This design was run with a modified .lib file in place of the original IHP SG13G2 PDK's. Gate delays, capacitances and power were changed (see the excerpt below), so these are not the results of the original IHP SG13G2. The PDK's .lef, .gds and wire RC files are unchanged.

$ cat config.mk
export PLATFORM = ihp-sg13g2
export DESIGN_NAME = cic_sample_buffer
export DESIGN_NICKNAME = d
export VERILOG_FILES = /design/src/rtl/cic_sample_buffer.sv
export SDC_FILE = /design/constraint.sdc
export NUM_CORES = 1
export LEC_CHECK = 0
export BUFFER_PORTS_ARGS = -buffer_cell sg13g2_buf_2
export CAP_MARGIN = 15
export CORE_UTILIZATION = 45
export CTS_CLUSTER_SIZE = 6
export DETAILED_ROUTE_END_ITERATION = 10
export LIB_FILES = /design/modified/sg13g2_stdcell_typ_1p20V_25C.lib
export PLACE_DENSITY = 0.71
export SYNTH_ARGS = -nofsm -noshare
export SYNTH_HDL_FRONTEND = slang
export SYNTH_SLANG_ARGS = --single-unit
$ cat constraint.sdc
create_clock -name clk -period 2 [get_ports clk]
set_clock_uncertainty 0.05 [all_clocks]
set_input_delay 0 -clock clk [delete_from_list [all_inputs] [get_ports clk]]
set_output_delay 0 -clock clk [all_outputs]
set_load 0.02 [all_outputs]
$ cat src/rtl/cic_sample_buffer.sv
// Decimation strobe, CIC3 settling discard, round/saturate and show-ahead output FIFO
// for the cic3_echip65 output path.
module cic_sample_buffer #(
  parameter int IN_WIDTH   = 25,
  parameter int OUT_WIDTH  = 16,
  parameter int SHIFT      = 9,
  parameter int DECIMATION = 64,
  parameter int DISCARD    = 3,
  parameter int DEPTH      = 8
) (
  input  logic                     clk,
  input  logic                     reset_n,
  input  logic                     enable,
  input  logic [IN_WIDTH-1:0]      cic_in,
  output logic                     sample_strobe,
  output logic                     rd_valid,
  output logic [OUT_WIDTH-1:0]     rd_data,
  input  logic                     rd_ready,
  output logic [$clog2(DEPTH):0]   fifo_count,
  output logic                     overflow,
  input  logic                     overflow_clr,
  output logic [1:0]               fsm_state
);

  // Read handshake: rd_valid/rd_data present the FIFO head; a word is consumed in
  // every cycle where rd_valid && rd_ready at the rising edge; rd_valid never waits on rd_ready.

  typedef enum logic [1:0] {IDLE = 2'd0, WARMUP = 2'd1, RUN = 2'd2} state_t;

  localparam int CW   = $clog2(DECIMATION);
  localparam int DW   = (DISCARD > 0) ? $clog2(DISCARD + 1) : 1;
  localparam int AW   = (DEPTH > 1) ? $clog2(DEPTH) : 1;
  localparam int CNTW = $clog2(DEPTH) + 1;

  localparam logic [CW-1:0]   CNT_MAX   = CW'(DECIMATION - 1);
  localparam logic [DW-1:0]   DISC_LAST = DW'(DISCARD - 1);
  localparam logic [AW-1:0]   PTR_MAX   = AW'(DEPTH - 1);
  localparam logic [CNTW-1:0] CNT_FULL  = CNTW'(DEPTH);

  localparam logic signed [IN_WIDTH:0] HALF    = {{IN_WIDTH{1'b0}}, 1'b1} << (SHIFT - 1);
  localparam logic signed [IN_WIDTH:0] SAT_MAX = ({{IN_WIDTH{1'b0}}, 1'b1} << (OUT_WIDTH - 1)) - 1'b1;
  localparam logic signed [IN_WIDTH:0] SAT_MIN = ~SAT_MAX;

  logic [CW-1:0]  cnt;
  state_t         state, state_next;
  logic [DW-1:0]  disc, disc_next;
  logic           capture;

  // Decimation counter
  always_ff @(posedge clk or negedge reset_n) begin
    if (!reset_n)            cnt <= '0;
    else if (!enable)        cnt <= '0;
    else if (cnt == CNT_MAX) cnt <= '0;
    else                     cnt <= cnt + 1'b1;
  end

  assign sample_strobe = enable && (cnt == CNT_MAX);

  always_ff @(posedge clk or negedge reset_n) begin
    if (!reset_n) begin
      state <= IDLE;
      disc  <= '0;
    end else begin
      state <= state_next;
      disc  <= disc_next;
    end
  end

  always_comb begin
    state_next = state;
    disc_next  = disc;
    capture    = 1'b0;
    if (!enable) begin
      state_next = IDLE;
    end else begin
      case (state)
        IDLE: begin
          disc_next  = '0;
          state_next = (DISCARD == 0) ? RUN : WARMUP;
        end
        WARMUP: begin
          if (sample_strobe) begin
            disc_next = disc + 1'b1;
            if (disc == DISC_LAST) state_next = RUN;
          end
        end
        RUN:     capture = sample_strobe;
        default: state_next = IDLE;
      endcase
    end
  end

  assign fsm_state = state;

  // Round half-up then arithmetic shift, one extra bit so the rounding add cannot wrap
  logic signed [IN_WIDTH:0] sum_w, shifted;
  logic [OUT_WIDTH-1:0]     sat_val;

  always_comb begin
    sum_w   = $signed({cic_in[IN_WIDTH-1], cic_in}) + HALF;
    shifted = sum_w >>> SHIFT;
    if (shifted > SAT_MAX)      sat_val = SAT_MAX[OUT_WIDTH-1:0];
    else if (shifted < SAT_MIN) sat_val = SAT_MIN[OUT_WIDTH-1:0];
    else                        sat_val = shifted[OUT_WIDTH-1:0];
  end

  logic                 pipe_valid;
  logic [OUT_WIDTH-1:0] pipe_data;

  always_ff @(posedge clk or negedge reset_n) begin
    if (!reset_n) begin
      pipe_valid <= 1'b0;
      pipe_data  <= '0;
    end else begin
      pipe_valid <= capture;
      if (capture) pipe_data <= sat_val;
    end
  end

  logic [OUT_WIDTH-1:0] mem [DEPTH];
  logic [AW-1:0]        wr_ptr, rd_ptr, rd_ptr_inc;
  logic                 pop, full, wr_en, drop;

  assign rd_valid   = (fifo_count != '0);
  assign pop        = rd_valid && rd_ready;
  assign full       = (fifo_count == CNT_FULL);
  assign wr_en      = pipe_valid && (!full || pop);
  assign drop       = pipe_valid && full && !pop;
  assign rd_ptr_inc = (rd_ptr == PTR_MAX) ? '0 : rd_ptr + 1'b1;

  always_ff @(posedge clk) begin
    if (wr_en) mem[wr_ptr] <= pipe_data;
  end

  always_ff @(posedge clk or negedge reset_n) begin
    if (!reset_n) begin
      wr_ptr     <= '0;
      rd_ptr     <= '0;
      fifo_count <= '0;
      overflow   <= 1'b0;
    end else begin
      if (wr_en) wr_ptr <= (wr_ptr == PTR_MAX) ? '0 : wr_ptr + 1'b1;
      if (pop)   rd_ptr <= rd_ptr_inc;
      case ({wr_en, pop})
        2'b10:   fifo_count <= fifo_count + 1'b1;
        2'b01:   fifo_count <= fifo_count - 1'b1;
        default: fifo_count <= fifo_count;
      endcase
      if (drop)              overflow <= 1'b1;
      else if (overflow_clr) overflow <= 1'b0;
    end
  end

  // Registered head: refreshed from the incoming word when it becomes the head,
  // otherwise from the next slot on a pop; held while the FIFO is empty.
  always_ff @(posedge clk or negedge reset_n) begin
    if (!reset_n) begin
      rd_data <= '0;
    end else if (pop) begin
      if (fifo_count == CNTW'(1)) begin
        if (wr_en) rd_data <= pipe_data;
      end else begin
        rd_data <= mem[rd_ptr_inc];
      end
    end else if (!rd_valid && wr_en) begin
      rd_data <= pipe_data;
    end
  end

endmodule

$ cat ihp-sg13g2_excerpts/config.mk
# From ihp-sg13g2/config.mk (excerpt)
# The design's config.mk overrides what is set with ?=.
export DONT_USE_CELLS += \
sg13g2_lgcp_1 \
sg13g2_sighold \
sg13g2_slgcp_1 \
sg13g2_dfrbp_2
export IO_PLACER_V ?= Metal2
export IO_PLACER_H ?= Metal3
export CORE_MARGIN ?= 17.5
export PLACE_DENSITY ?= 0.65
export MIN_ROUTING_LAYER    ?= Metal2
export MAX_ROUTING_LAYER    ?= Metal5
$ cat ihp-sg13g2_excerpts/tech.lef
# From ihp-sg13g2/lef/sg13g2_tech.lef (excerpt)
LAYER Metal2
  TYPE ROUTING ;
  DIRECTION VERTICAL ;
  PITCH 0.48 ;
  WIDTH 0.20 ;
END Metal2
LAYER Metal3
  TYPE ROUTING ;
  DIRECTION HORIZONTAL ;
  PITCH 0.42 ;
  WIDTH 0.20 ;
END Metal3
LAYER Metal4
  TYPE ROUTING ;
  DIRECTION VERTICAL ;
  PITCH 0.48 ;
  WIDTH 0.20 ;
END Metal4
LAYER Metal5
  TYPE ROUTING ;
  DIRECTION HORIZONTAL ;
  PITCH 0.42 ;
  WIDTH 0.20 ;
END Metal5
# From ihp-sg13g2/lef/sg13g2_stdcell.lef (excerpt)
SITE CoreSite
  CLASS CORE ;
  SIZE 0.48 BY 3.78 ;
END CoreSite
$ cat ihp-sg13g2_excerpts/setRC.tcl
# From ihp-sg13g2/setRC.tcl (excerpt)
# kohm/um and pF/um, for estimates until the routed wires are extracted.
set_layer_rc -layer Metal2 -resistance 2.53519E-03 -capacitance 1.69121E-04
set_layer_rc -layer Metal3 -resistance 1.54329E-03 -capacitance 1.82832E-04
set_layer_rc -layer Metal4 -resistance 6.31424E-04 -capacitance 1.66454E-04
set_layer_rc -layer Metal5 -resistance 6.84051E-04 -capacitance 8.57431E-05
set_wire_rc -signal -resistance 2.07259E-03 -capacitance 1.73072E-04
set_wire_rc -clock -resistance 2.48603E-03 -capacitance 1.44812E-04
$ cat ihp-sg13g2_excerpts/modified/cells.lib
/* modified .lib (not the original values) */
/* Excerpt of the modified library that the flow read. Cells: for some kinds of gate, the type with
   the most instances after synthesis of the first run. It also covers part of the worst setup path
   after layout of the first run. Some of that path's arcs have their delay table, with only the
   index points near the path's slews and loads. Of an arc's conditions, only those that set its
   delay on the path are kept. The other tables are samples, cut to their first index points. Other
   cells, attributes and tables are omitted. */
/* /design/modified/sg13g2_stdcell_typ_1p20V_25C.lib (modified) */
library (sg13g2_stdcell_typ_1p20V_25C) {
  delay_model : table_lookup;
  capacitive_load_unit (1,pf);
  leakage_power_unit : "1pW";
  time_unit : "1ns";
  voltage_unit : "1V";
  nom_voltage : 1.2;
  power_lut_template (POWER_7x7ds1) {
    variable_1 : input_transition_time;
    variable_2 : total_output_net_capacitance;
  }
  lu_table_template (TIMING_DELAY_7x7ds1) {
    variable_1 : input_net_transition;
    variable_2 : total_output_net_capacitance;
  }
  power_lut_template (passive_POWER_7x1ds1) {
    variable_1 : input_transition_time;
  }
  cell (sg13g2_a21o_1) {
    area : 12.7008;
    pin (X) {
      direction : "output";
      function : "((A1*A2)+B1)";
      max_capacitance : 0.3;
      timing () {
        related_pin : "B1";
        timing_sense : positive_unate;
        timing_type : combinational;
        when : "(A1 * !A2)";
        cell_rise (TIMING_DELAY_7x7ds1) {
          index_1 ("0.0186, 0.0966, 0.174");
          index_2 ("0.001, 0.0234");
          values ( \
            "0.0486624, 0.109647", \
            "0.0799927, 0.142413", \
            "0.099544, 0.164111" \
          );
        }
      }
    }
    pin (A1) {
      direction : "input";
      capacitance : 0.00239147;
      rise_capacitance : 0.00238478;
      fall_capacitance : 0.00239817;
    }
    pin (A2) {
      direction : "input";
      capacitance : 0.00247046;
      rise_capacitance : 0.00250922;
      fall_capacitance : 0.00243169;
    }
    pin (B1) {
      direction : "input";
      capacitance : 0.00231583;
      rise_capacitance : 0.00237244;
      fall_capacitance : 0.00225923;
    }
  }
  cell (sg13g2_a22oi_1) {
    area : 10.8486;
    cell_leakage_power : 159.695;
    pin (Y) {
      direction : "output";
      function : "!((A1*A2)+(B1*B2))";
      max_capacitance : 0.3;
    }
    pin (A1) {
      direction : "input";
      capacitance : 0.00273118;
      rise_capacitance : 0.0027109;
      fall_capacitance : 0.00275145;
    }
    pin (A2) {
      direction : "input";
      capacitance : 0.00272421;
      rise_capacitance : 0.00276941;
      fall_capacitance : 0.00267901;
    }
    pin (B1) {
      direction : "input";
      capacitance : 0.00267333;
      rise_capacitance : 0.00279404;
      fall_capacitance : 0.00255262;
    }
    pin (B2) {
      direction : "input";
      capacitance : 0.00265354;
      rise_capacitance : 0.00270934;
      fall_capacitance : 0.00259776;
    }
  }
  cell (sg13g2_and2_1) {
    area : 9.072;
    cell_leakage_power : 187.15;
    pin (X) {
      direction : "output";
      function : "(A*B)";
      max_capacitance : 0.3;
      timing () {
        related_pin : "A";
        timing_sense : positive_unate;
        timing_type : combinational;
        cell_rise (TIMING_DELAY_7x7ds1) {
          index_1 ("0.0186, 0.0966, 0.174");
          index_2 ("0.001, 0.0234");
          values ( \
            "0.0948054, 0.193167", \
            "0.140837, 0.24059", \
            "0.171044, 0.271979" \
          );
        }
      }
    }
    pin (A) {
      direction : "input";
      capacitance : 0.00177979;
      rise_capacitance : 0.00178106;
      fall_capacitance : 0.00177852;
    }
    pin (B) {
      direction : "input";
      capacitance : 0.00177528;
      rise_capacitance : 0.00181265;
      fall_capacitance : 0.00173792;
    }
  }
  cell (sg13g2_buf_1) {
    area : 7.2576;
    cell_leakage_power : 77.2219;
    pin (X) {
      direction : "output";
      function : "A";
      max_capacitance : 0.3;
    }
    pin (A) {
      direction : "input";
      capacitance : 0.00219549;
      rise_capacitance : 0.00222395;
      fall_capacitance : 0.00216703;
    }
  }
  cell (sg13g2_dfrbpq_1) {
    area : 48.9888;
    cell_leakage_power : 372.677;
    pin (Q) {
      direction : "output";
      function : "IQ";
      max_capacitance : 0.3;
      timing () {
        related_pin : "CLK";
        timing_sense : non_unate;
        timing_type : rising_edge;
        cell_rise (TIMING_DELAY_7x7ds1) {
          index_1 ("0.0186, 0.0966");
          index_2 ("0.0234, 0.039");
          values ( \
            "0.323472, 0.386713", \
            "0.379165, 0.442576" \
          );
        }
      }
    }
    pin (CLK) {
      direction : "input";
      capacitance : 0.0026035;
      rise_capacitance : 0.00279119;
      fall_capacitance : 0.00238453;
      internal_power () {
        rise_power (passive_POWER_7x1ds1) {
          index_1 ("0.0186, 0.0966");
          values ( \
            "0.0149132, 0.0143917" \
          );
        }
      }
    }
    pin (D) {
      direction : "input";
      capacitance : 0.00133444;
      rise_capacitance : 0.00132496;
      fall_capacitance : 0.00134394;
    }
    pin (RESET_B) {
      direction : "input";
      capacitance : 0.00478146;
      rise_capacitance : 0.00479079;
      fall_capacitance : 0.00477368;
    }
    ff (IQ,IQN) {
      clear : "RESET_B'";
      clocked_on : "CLK";
      next_state : "D";
    }
  }
  cell (sg13g2_dlygate4sd3_1) {
    area : 16.3296;
    pin (X) {
      direction : "output";
      function : "A";
      max_capacitance : 0.3;
      timing () {
        related_pin : "A";
        timing_sense : positive_unate;
        timing_type : combinational;
        cell_rise (TIMING_DELAY_7x7ds1) {
          index_1 ("0.0186, 0.0966");
          index_2 ("0.001, 0.0234");
          values ( \
            "0.279491, 0.342594", \
            "0.312392, 0.375525" \
          );
        }
      }
    }
    pin (A) {
      direction : "input";
      capacitance : 0.0014567;
      rise_capacitance : 0.00143867;
      fall_capacitance : 0.00147474;
    }
  }
  cell (sg13g2_inv_1) {
    area : 5.4432;
    cell_leakage_power : 83.1642;
    pin (Y) {
      direction : "output";
      function : "!(A)";
      max_capacitance : 0.3;
      timing () {
        related_pin : "A";
        timing_sense : negative_unate;
        timing_type : combinational;
        cell_rise (TIMING_DELAY_7x7ds1) {
          index_1 ("0.0186, 0.0966");
          index_2 ("0.001, 0.0234");
          values ( \
            "0.0242663, 0.100178", \
            "0.0470034, 0.150307" \
          );
        }
      }
      internal_power () {
        related_pin : "A";
        rise_power (POWER_7x7ds1) {
          index_1 ("0.0186, 0.0966, 0.174");
          index_2 ("0.001, 0.0234, 0.039");
          values ( \
            "0.0013969, 0.00179633, 0.00179084", \
            "0.00139649, 0.00157398, 0.00164451", \
            "0.00156529, 0.00152274, 0.00156534" \
          );
        }
      }
    }
    pin (A) {
      direction : "input";
      capacitance : 0.00237998;
      rise_capacitance : 0.00242294;
      fall_capacitance : 0.00233704;
    }
  }
  cell (sg13g2_mux2_1) {
    area : 18.144;
    cell_leakage_power : 157.657;
    pin (X) {
      direction : "output";
      function : "(!S*A0)+(S*A1)";
      max_capacitance : 0.3;
      timing () {
        related_pin : "A0";
        timing_sense : positive_unate;
        timing_type : combinational;
        cell_rise (TIMING_DELAY_7x7ds1) {
          index_1 ("0.0186, 0.0966, 0.174");
          index_2 ("0.001, 0.0234, 0.039");
          values ( \
            "0.0660981, 0.125182, 0.16232", \
            "0.0958103, 0.155173, 0.192392", \
            "0.116029, 0.176139, 0.213477" \
          );
        }
      }
      internal_power () {
        related_pin : "S";
        rise_power (POWER_7x7ds1) {
          index_1 ("0.0186, 0.0966, 0.174");
          index_2 ("0.001, 0.0234, 0.039");
          values ( \
            "0.00916754, 0.00955194, 0.00957972", \
            "0.00907528, 0.0094402, 0.00949918", \
            "0.00904377, 0.00933718, 0.00939939" \
          );
        }
      }
    }
    pin (A0) {
      direction : "input";
      capacitance : 0.00269713;
      rise_capacitance : 0.00273832;
      fall_capacitance : 0.00265594;
    }
    pin (A1) {
      direction : "input";
      capacitance : 0.00279807;
      rise_capacitance : 0.00283909;
      fall_capacitance : 0.00275705;
    }
    pin (S) {
      direction : "input";
      capacitance : 0.0048988;
      rise_capacitance : 0.00494369;
      fall_capacitance : 0.00485391;
    }
  }
  cell (sg13g2_nand4_1) {
    area : 10.8864;
    cell_leakage_power : 91.5718;
    pin (Y) {
      direction : "output";
      function : "!(A*B*C*D)";
      max_capacitance : 0.3;
      timing () {
        related_pin : "B";
        timing_sense : negative_unate;
        timing_type : combinational;
        cell_fall (TIMING_DELAY_7x7ds1) {
          index_1 ("0.0186, 0.0966, 0.174, 0.3294");
          index_2 ("0.001, 0.0234, 0.039");
          values ( \
            "0.0769211, 0.269134, 0.401255", \
            "0.104873, 0.303723, 0.436492", \
            "0.124779, 0.336523, 0.470268", \
            "0.153541, 0.396174, 0.535502" \
          );
        }
      }
    }
    pin (A) {
      direction : "input";
      capacitance : 0.00275619;
      rise_capacitance : 0.00278637;
      fall_capacitance : 0.002726;
    }
    pin (B) {
      direction : "input";
      capacitance : 0.00288993;
      rise_capacitance : 0.0029827;
      fall_capacitance : 0.00279714;
    }
    pin (C) {
      direction : "input";
      capacitance : 0.00290791;
      rise_capacitance : 0.00301288;
      fall_capacitance : 0.00280293;
    }
    pin (D) {
      direction : "input";
      capacitance : 0.00287937;
      rise_capacitance : 0.00299642;
      fall_capacitance : 0.00276232;
    }
  }
  cell (sg13g2_nor2_1) {
    area : 7.2576;
    cell_leakage_power : 107.801;
    pin (Y) {
      direction : "output";
      function : "!(A+B)";
      max_capacitance : 0.3;
      timing () {
        related_pin : "A";
        timing_sense : negative_unate;
        timing_type : combinational;
        cell_rise (TIMING_DELAY_7x7ds1) {
          index_1 ("0.0186, 0.0966");
          index_2 ("0.001, 0.0234");
          values ( \
            "0.0364947, 0.150438", \
            "0.0570812, 0.177515" \
          );
        }
      }
    }
    pin (A) {
      direction : "input";
      capacitance : 0.00316231;
      rise_capacitance : 0.00313267;
      fall_capacitance : 0.00319195;
    }
    pin (B) {
      direction : "input";
      capacitance : 0.00303582;
      rise_capacitance : 0.00311248;
      fall_capacitance : 0.00295915;
    }
  }
  cell (sg13g2_o21ai_1) {
    area : 9.072;
    cell_leakage_power : 81.0496;
    pin (Y) {
      direction : "output";
      function : "!((A1+A2)*B1)";
      max_capacitance : 0.3;
      timing () {
        related_pin : "A1";
        timing_sense : negative_unate;
        timing_type : combinational;
        cell_rise (TIMING_DELAY_7x7ds1) {
          index_1 ("0.0186, 0.0966");
          index_2 ("0.001, 0.0234");
          values ( \
            "0.0681783, 0.2281", \
            "0.0972553, 0.261153" \
          );
        }
      }
    }
    pin (A1) {
      direction : "input";
      capacitance : 0.00316926;
      rise_capacitance : 0.00325633;
      fall_capacitance : 0.00308218;
    }
    pin (A2) {
      direction : "input";
      capacitance : 0.00314016;
      rise_capacitance : 0.00331589;
      fall_capacitance : 0.00296444;
    }
    pin (B1) {
      direction : "input";
      capacitance : 0.00301705;
      rise_capacitance : 0.00310164;
      fall_capacitance : 0.00293246;
    }
  }
  cell (sg13g2_or4_1) {
    area : 14.5152;
    cell_leakage_power : 93.0817;
    pin (X) {
      direction : "output";
      function : "(A+B+C+D)";
      max_capacitance : 0.3;
      timing () {
        related_pin : "C";
        timing_sense : positive_unate;
        timing_type : combinational;
        cell_fall (TIMING_DELAY_7x7ds1) {
          index_1 ("0.0966, 0.174");
          index_2 ("0.001, 0.0234, 0.039, 0.0648");
          values ( \
            "0.264774, 0.385217, 0.44266, 0.527778", \
            "0.294259, 0.415881, 0.473394, 0.559676" \
          );
        }
      }
    }
    pin (A) {
      direction : "input";
      capacitance : 0.00207028;
      rise_capacitance : 0.00208082;
      fall_capacitance : 0.00205974;
    }
    pin (B) {
      direction : "input";
      capacitance : 0.00199772;
      rise_capacitance : 0.0020258;
      fall_capacitance : 0.00196965;
    }
    pin (C) {
      direction : "input";
      capacitance : 0.00197151;
      rise_capacitance : 0.0020123;
      fall_capacitance : 0.00193074;
    }
    pin (D) {
      direction : "input";
      capacitance : 0.00190583;
      rise_capacitance : 0.00198926;
      fall_capacitance : 0.00182241;
    }
  }
  cell (sg13g2_tiehi) {
    area : 7.2576;
    cell_leakage_power : 40.6463;
    pin (L_HI) {
      direction : "output";
      function : "1";
    }
  }
  cell (sg13g2_xnor2_1) {
    area : 14.5152;
    cell_leakage_power : 171.395;
    pin (Y) {
      direction : "output";
      function : "!(A^B)";
      max_capacitance : 0.3;
      timing () {
        related_pin : "A";
        timing_sense : non_unate;
        timing_type : combinational;
        cell_rise (TIMING_DELAY_7x7ds1) {
          index_1 ("0.0186, 0.0966");
          index_2 ("0.001, 0.0234");
          values ( \
            "0.0462367, 0.158453", \
            "0.0696471, 0.185796" \
          );
        }
      }
    }
    pin (A) {
      direction : "input";
      capacitance : 0.00528448;
      rise_capacitance : 0.00531568;
      fall_capacitance : 0.00525328;
    }
    pin (B) {
      direction : "input";
      capacitance : 0.00478301;
      rise_capacitance : 0.00480303;
      fall_capacitance : 0.00476299;
    }
  }
}
# results with the modified .lib
Cells and area after synthesis of the first run, for the excerpt's cell types
Cells by type: dfrbpq_1 (number 182, total area 8916.0 µm²); mux2_1 (number 171, total area 3102.6 µm²); inv_1 (number 70, total area 381.0 µm²); o21ai_1 (number 42, total area 381.0 µm²); buf_1 (number 40, total area 290.3 µm²); a22oi_1 (number 18, total area 195.3 µm²); nor2_1 (number 17, total area 123.4 µm²); nand4_1 (number 15, total area 163.3 µm²); xnor2_1 (number 14, total area 203.2 µm²); and2_1 (number 8, total area 72.6 µm²); a21o_1 (number 6, total area 76.2 µm²); or4_1 (number 4, total area 58.1 µm²); tiehi (number 1, total area 7.3 µm²); types not in the excerpt (16) (number 134, total area 2280.7 µm²); total (number 722, total area 16250.9 µm²).

Slew, load and delay along the final worst setup path of the first run
Extracted parasitics: loads include the wires, and delays are computed at the effective capacitance, not at the whole load.

Path kind: register to register. Launch clock arrival: 0.2913 ns.

Arcs: dfrbpq_1 (pins CLK -> Q, edges rise -> rise, input wire delay 0.0000 ns, input slew 0.0205 ns, load capacitance 0.0237 pF, cell delay 0.3258 ns, arrival at the output 0.6171 ns); nand4_1 (pins B -> Y, edges rise -> fall, input wire delay 0.0002 ns, input slew 0.1490 ns, load capacitance 0.0081 pF, cell delay 0.1842 ns, arrival at the output 0.8015 ns); or4_1 (pins C -> X, edges fall -> fall, input wire delay 0.0001 ns, input slew 0.1442 ns, load capacitance 0.0244 pF, cell delay 0.4074 ns, arrival at the output 1.2090 ns); buf_2 (pins A -> X, edges fall -> fall, input wire delay 0.0006 ns, input slew 0.1480 ns, load capacitance 0.0312 pF, cell delay 0.1257 ns, arrival at the output 1.3353 ns); buf_1 (pins A -> X, edges fall -> fall, input wire delay 0.0003 ns, input slew 0.0504 ns, load capacitance 0.0287 pF, cell delay 0.1083 ns, arrival at the output 1.4438 ns); a221oi_1 (pins C1 -> Y, edges fall -> rise, input wire delay 0.0001 ns, input slew 0.0768 ns, load capacitance 0.0023 pF, cell delay 0.0843 ns, arrival at the output 1.5282 ns); dlygate4sd3_1 (pins A -> X, edges rise -> rise, input wire delay 0.0000 ns, input slew 0.0912 ns, load capacitance 0.0040 pF, cell delay 0.3186 ns, arrival at the output 1.8468 ns); a21o_1 (pins B1 -> X, edges rise -> rise, input wire delay 0.0000 ns, input slew 0.0308 ns, load capacitance 0.0026 pF, cell delay 0.0578 ns, arrival at the output 1.9047 ns).

Arrival: 1.9047 ns. Data required time: 2.0656 ns. Setup slack: 0.1609 ns.

# results with the modified .lib
==> impl_metrics.json, run 1 <==
{
  "r2r_end": "pipe_data[13]",
  "hold_class": "primary input to flip-flop",
  "crit_cells": 7,
  "area_delta_synth_final_pct": 20.9,
  "violations": "fanout limit",
  "rsz0062_at_grt": "no",
  "cts-root-buf": "buf_8",
  "wl_mm": 27.7,
  "path_cells": "nand4_1 -> or4_1 -> buf_2 -> buf_1 -> a221oi_1 -> dlygate4sd3_1 -> a21o_1",
  "dpl_cell_area_mm2": 0.0175,
  "cp-start-kind": "flip-flop",
  "max-slew-margin-rel_pct": 69.3,
  "place_hpwl_mm": 20.1,
  "setup_viol": 0,
  "netlist_instances": 722,
  "setup_tns_ps": 0,
  "antenna_found_initial": 0,
  "min_period_over_period_pct": 92.0,
  "synth_flop_cell": "dfrbpq_1",
  "dr.first_iter.drc_count": 226,
  "final_hold_viol_count": 0,
  "p_per_area_mw_per_mm2": 540,
  "vdd_drop_max_mv": 12.7,
  "taps": 0,
  "slowest_delay_ps": 410,
  "worstMarginPinSlew_ps": 769,
  "vias": 5780,
  "post_drt_wl_per_cell_um": 27.6,
  "status": "finished with violations",
  "num_antenna_cells": 0,
  "nFillCells": 1795,
  "synth.area.top_cells": "dfrbpq_1 (55%), mux2_1 (19%), mux4_1 (6.8%), inv_1 (2.3%), o21ai_1 (2.3%)",
  "dr.pass1.iters": 6,
  "synth_common_cells": "dfrbpq_1 (182), mux2_1 (171), inv_1 (70)",
  "nets": 1024,
  "hold_start": "cic_in[9]",
  "die_w_um": 225,
  "fp-row-count": 49,
  "crit_type": "flip-flop to flip-flop",
  "cts_made_buffers": 49,
  "fmax_ghz": 0.544,
  "core_mm2": 0.0351,
  "via_per_inst": 5.77,
  "cts.sinks": 182,
  "fp.dieH_um": 225,
  "crit_fanout": 8,
  "cp-end-kind": "flip-flop",
  "hold_path_end": "pipe_data[10]",
  "grt_usage_pct": 7.37,
  "critical-path-top-delay-family": "simple AND/OR/NAND/NOR gates",
  "fin_area_mm2": 0.0196,
  "postRouteAntennaNets": 0,
  "finalCriticalPeriod_ps": 1840,
  "start_util_pct": 46.3,
  "slowest_stage": "or4_1",
  "post-synth-top-area-fraction_pct": 54.9,
  "reg2reg_from": "cnt[0]",
  "grt_pass1_wl_mm": 42.8,
  "clkLatencyLatePin_ps": 300,
  "leakagePower_nw": 781,
  "syn_area_mm2": 0.0163,
  "grt_max_degree": 17,
  "drc": 0,
  "syn_avg_cell_area_um2": 22.5,
  "crit_required_ps": 2070,
  "dieArea_mm2": 0.0506,
  "synth_warnings": 1,
  "drive_gt1_share_pct": 11.5,
  "ctsResizeCount": 0,
  "grt-ovfl-total": 0,
  "first_global_vias": 6150,
  "holdPathStages": 5,
  "port_buffers": 46,
  "maxCapViolations": 0,
  "worstPathArrival_ps": 1900,
  "ys_ff_latch": 182,
  "clkTransAtPathRegs_ps": 20,
  "seq_area_mm2": 0.00892,
  "place_congestion": 0.503,
  "ys_types": 29,
  "maxSlewViolCount": 0,
  "cts.path.max_buffers": 3,
  "htree_levels": 5,
  "tritoncts": "done",
  "drv_fanout": 1,
  "io_pins": 55,
  "seq_area_frac_synth_pct": 54.9,
  "rrSetupSlack_ps": 160,
  "r2r_cells": 7,
  "synth_top_area_cell": "dfrbpq_1",
  "multi_input_area_mm2": 0.00620,
  "synth.most_common_cell": "dfrbpq_1",
  "critPathBufInv": 3
}
==> repair_timing <==
item	4_1_cts	5_1_grt
hold buffers	32	0
endpoints found under the hold margin	30	0
endpoints found under the setup margin	0	1
setup buffers	0	3
==> power by group <==
group / total [mW] / internal (mW) / switching [mW]
clock: 3.57 / 2.44 / 1.13
sequential: 6.65 / 6.64 / 0.0108
combinational: 0.387 / 0.230 / 0.157
total: 10.6 / 9.30 / 1.30
==> cell usage in the layout (no fill, tap or decap), drive strengths merged, types with 3 or more instances in the layout <==
| master | netlist | routed |
|---|---|---|
| nor2b | 3 | 3 |
| dfrbpq | 182 | 182 |
| o21ai | 42 | 42 |
| buf | 74 | 195 |
| tiehi | 1 | 128 |
| mux4 | 29 | 29 |
| or4 | 4 | 4 |
| mux2 | 171 | 171 |
| nand2b | 13 | 13 |
| nand4 | 15 | 15 |
| nand3 | 12 | 12 |
| xnor2 | 14 | 14 |
| a22oi | 18 | 18 |
| a221oi | 3 | 3 |
| a21oi | 6 | 6 |
| nor2 | 17 | 17 |
| nor4 | 5 | 5 |
| nor3 | 6 | 6 |
| a21o | 6 | 6 |
| and2 | 8 | 8 |
| xor2 | 7 | 7 |
| dlygate4sd3 | 0 | 32 |
| inv | 70 | 70 |
| nand2 | 12 | 12 |
==> worst max-delay path by stage <==
stage	start	end	slack (ps)
after global placement	fifo_count[1]	mem[7][15]	220
after floorplan	fifo_count[0]	rd_data[10]	570
final	cnt[0]	pipe_data[13]	160
after global routing	cnt[0]	pipe_data[13]	20
after detailed placement	fifo_count[1]	mem[7][5]	210
after CTS	cnt[0]	pipe_data[13]	130
==> state kept, by name (all words and copies together), names as in the netlist <==
signal      flops
rd_ptr          3
disc            2
rd_data        16
wr_ptr          3
cnt             6
mem           128
pipe_data      16
overflow        1
fifo_count      4
pipe_valid      1
fsm_state       2
==> per-layer routing <==
layer | vias up | global-route usage, % | routed length (um)
Metal1 | 3122 | - | -
Metal2 | 2606 | 17.2 | 14200
Metal3 | 52 | 12.7 | 13300
Metal4 | 0 | 0 | 275
Metal5 | - | 0 | 0
==> metrics by stage <==
stage / cells / setup slack (ps) / utilization [%] / power [mW] / hold slack (ps)
2_1_floorplan: 849 / 570 / - / 6.95 / 84.5
3_3_place_gp: 908 / 225 / 49.8 / 7.03 / 165
3_5_place_dp: 908 / 206 / 49.8 / 7.04 / 164
4_1_cts: 999 / 130 / 55.9 / 10.6 / 59.5
5_1_grt: 1002 / 24.9 / 55.9 / 10.8 / 53.2
6_report: 1002 / 161 / 55.9 / 10.6 / 73.3
==> final cells by class <==
type,instances,area share (%)
flip-flops and latches,182,45.4
multi-input cells,395,31.5
repair buffers,168,8.28
clock buffers,59,8.12
tie cells,128,4.73
inverters,70,1.94
==> cell families after synthesis <==
family	share of synthesized area [%]
simple gates	5.67
mux	25.9
buf+inv	6.97
other cells	0.0447
compound gates	4.69
flops	54.9
xor+xnor	1.88
==> worst register-to-register path, stage delays in order (launching register included) <==
cell and delay [ps]:
dfrbpq_1 330, nand4_1 180, or4_1 410, buf_2 130, buf_1 110, a221oi_1 80, dlygate4sd3_1 320, a21o_1 60
Power figures use the tool's default switching activity.
==> run 2, diff against run 1 <==
CELL_PAD_IN_SITES_DETAIL_PLACEMENT = 1   (was default)
CELL_PAD_IN_SITES_GLOBAL_PLACEMENT = 1   (was default)
PLACE_DENSITY = 0.8   (was 0.71)
# results with the modified .lib
==> run 2 against run 1 <==
  * The flow still finishes with violations (fanout limit)
  * Sequential cell count did not move
  * Sequential share of layout area rose by 0.13 points
  * Worst setup slack improved by 70 ps
  * Highest routed layer unchanged
  * Sequential power barely moved
  * Die area did not move
  * Wire length rose by 7.7%
  * Via count rose by 3.1%
  * First-iteration DRC count rose by 8.0%
  * Combinational power rose by 1%
  * Register-to-register slack improved by 70 ps
  * Final area fell by 0.28%
  * Global-route usage rose by 0.59 points
==> impl_metrics.json, run 2 (synthesis results as in run 1) <==
{
  "htree_levels": 5,
  "hold_path_end": "pipe_data[10]",
  "io_pins": 55,
  "ctsResizeCount": 0,
  "drv_fanout": 1,
  "leakagePower_nw": 718,
  "clkLatencyLatePin_ps": 290,
  "fp-row-count": 49,
  "setup_tns_ps": 0,
  "reg2reg_from": "fifo_count[1]",
  "nets": 1021,
  "crit_required_ps": 2060,
  "start_util_pct": 46.3,
  "holdPathStages": 5,
  "area_delta_synth_final_pct": 20.5,
  "grt_pass1_wl_mm": 46.6,
  "worstPathArrival_ps": 1830,
  "rrSetupSlack_ps": 230,
  "fmax_ghz": 0.565,
  "finalCriticalPeriod_ps": 1770,
  "dr.first_iter.drc_count": 244,
  "total_power_mw": 10.6,
  "reg_top3": "mem: 128 flops, pipe_data: 16 flops, rd_data: 16 flops",
  "hold_class": "primary input to flip-flop",
  "antenna_found_initial": 0,
  "tritoncts": "done",
  "wl_metal3_mm": 13.7,
  "setup_viol": 0,
  "crit_type": "flip-flop to flip-flop",
  "post_drt_wl_per_cell_um": 29.9,
  "final_common_cell": "dfrbpq_1",
  "dr.pass1.iters": 4,
  "postCtsHoldBufs": 31,
  "path_cells": "nor2_1 -> nand3_1 -> buf_2 -> nand4_1 -> buf_1 -> buf_1 -> mux2_1",
  "cts.path.max_buffers": 3,
  "taps": 0,
  "via_per_inst": 5.96,
  "first_global_vias": 6524,
  "status": "finished with violations",
  "drc": 0,
  "maxCapViolations": 0,
  "port_buffers": 46,
  "dp_cells": 909,
  "r2r_cells": 7,
  "wl_mm": 29.8,
  "violations": "fanout limit",
  "final_cells": 999,
  "die_w_um": 225,
  "largest-register": "mem",
  "cts_made_buffers": 49,
  "cp-start-kind": "flip-flop",
  "min_period_over_period_pct": 88.5,
  "drive_gt1_share_pct": 11.0,
  "place_hpwl_mm": 21.7,
  "p_per_area_mw_per_mm2": 541,
  "cts_setup_buffers": 0,
  "slowest_delay_ps": 300,
  "rsz0062_at_grt": "no",
  "max-slew-margin-rel_pct": 82.1,
  "dpl_cell_area_mm2": 0.0175,
  "num_antenna_cells": 0,
  "drt-metal2-wl_mm": 15.9,
  "hold_start": "cic_in[9]",
  "largest_register_ffs": 128,
  "place_congestion": 0.493,
  "slowest_stage": "dfrbpq_1",
  "maxSlewViolCount": 0,
  "fp.dieH_um": 225,
  "grt_max_degree": 17,
  "fin_area_mm2": 0.0196,
  "grt-ovfl-total": 0,
  "final_hold_viol_count": 0,
  "whs_ps": 51.9,
  "core_mm2": 0.0351,
  "grt_usage_pct": 7.97,
  "critPathMostFrequentCell": "buf_1",
  "r2r_end": "mem[7][5]",
  "cts-root-buf": "buf_8",
  "metal4_length_um": 263,
  "worstMarginPinSlew_ps": 449,
  "vdd_drop_max_mv": 7.90,
  "final_cell_mix": "dfrbpq_1 (182), mux2_1 (171), tiehi (128)",
  "vias": 5959,
  "dieArea_mm2": 0.0506,
  "cts.sinks": 182,
  "cp-end-kind": "flip-flop",
  "crit_fanout": 8,
  "postRouteAntennaNets": 0,
  "clkTransAtPathRegs_ps": 20
}
-- run 2: changes by cell type in the layout (fill, tap and decap cells not counted), sizes merged --
| cell | previous run | this run |
|---|---|---|
| dlygate4sd3 | 32 | 31 |
| buf | 195 | 193 |
-- run 2: final cells by class --
cell class	count	area, um2
Fill cell	2102	15500
Sequential cell	182	8920
Inverter	70	381
Tie cell	128	929
Clock buffer	59	1590
Multi-Input combinational cell	395	6200
Timing Repair Buffer	165	1570
-- run 2: report_power, final --
| part | internal (mW) | switching (mW) |
|---|---|---|
| combinational | 0.229 | 0.162 |
| clock | 2.44 | 1.11 |
| sequential | 6.64 | 0.0157 |
-- run 2: metrics by stage --
stage / worst slack, ps / util, %
3_5_place_dp: 239 / 49.8
3_3_place_gp: 326 / 49.8
4_1_cts: 232 / 55.8
2_1_floorplan: 570 / -
5_1_grt: 103 / 55.8
6_report: 231 / 55.8
-- run 2: worst max-delay path: cells and delay by family (launching register included) --
family / cells / cell delay (ps)
buffers and inverters: 3 / 540
DFF: 1 / 300
muxes: 1 / 170
and+or+nand+nor: 3 / 530
-- run 2: layer usage --
layer,GRT usage [%],vias up,share of wire [%]
Metal5,0,-,0
Metal4,0,0,0.88
Metal3,13.1,69,46
Metal2,19.4,2771,53
Metal1,-,3119,-
-- run 2: how the worst max path moves through the flow --
stage	startpoint	endpoint	slack (ps)	cells past startpoint
4_1_cts	fifo_count[1]	mem[7][5]	230	7
3_5_place_dp	fifo_count[1]	mem[5][0]	240	7
5_1_grt	fifo_count[1]	mem[5][0]	100	7
3_3_place_gp	fifo_count[1]	mem[7][11]	330	7
6_report	fifo_count[1]	mem[7][5]	230	7
2_1_floorplan	fifo_count[0]	rd_data[10]	570	8
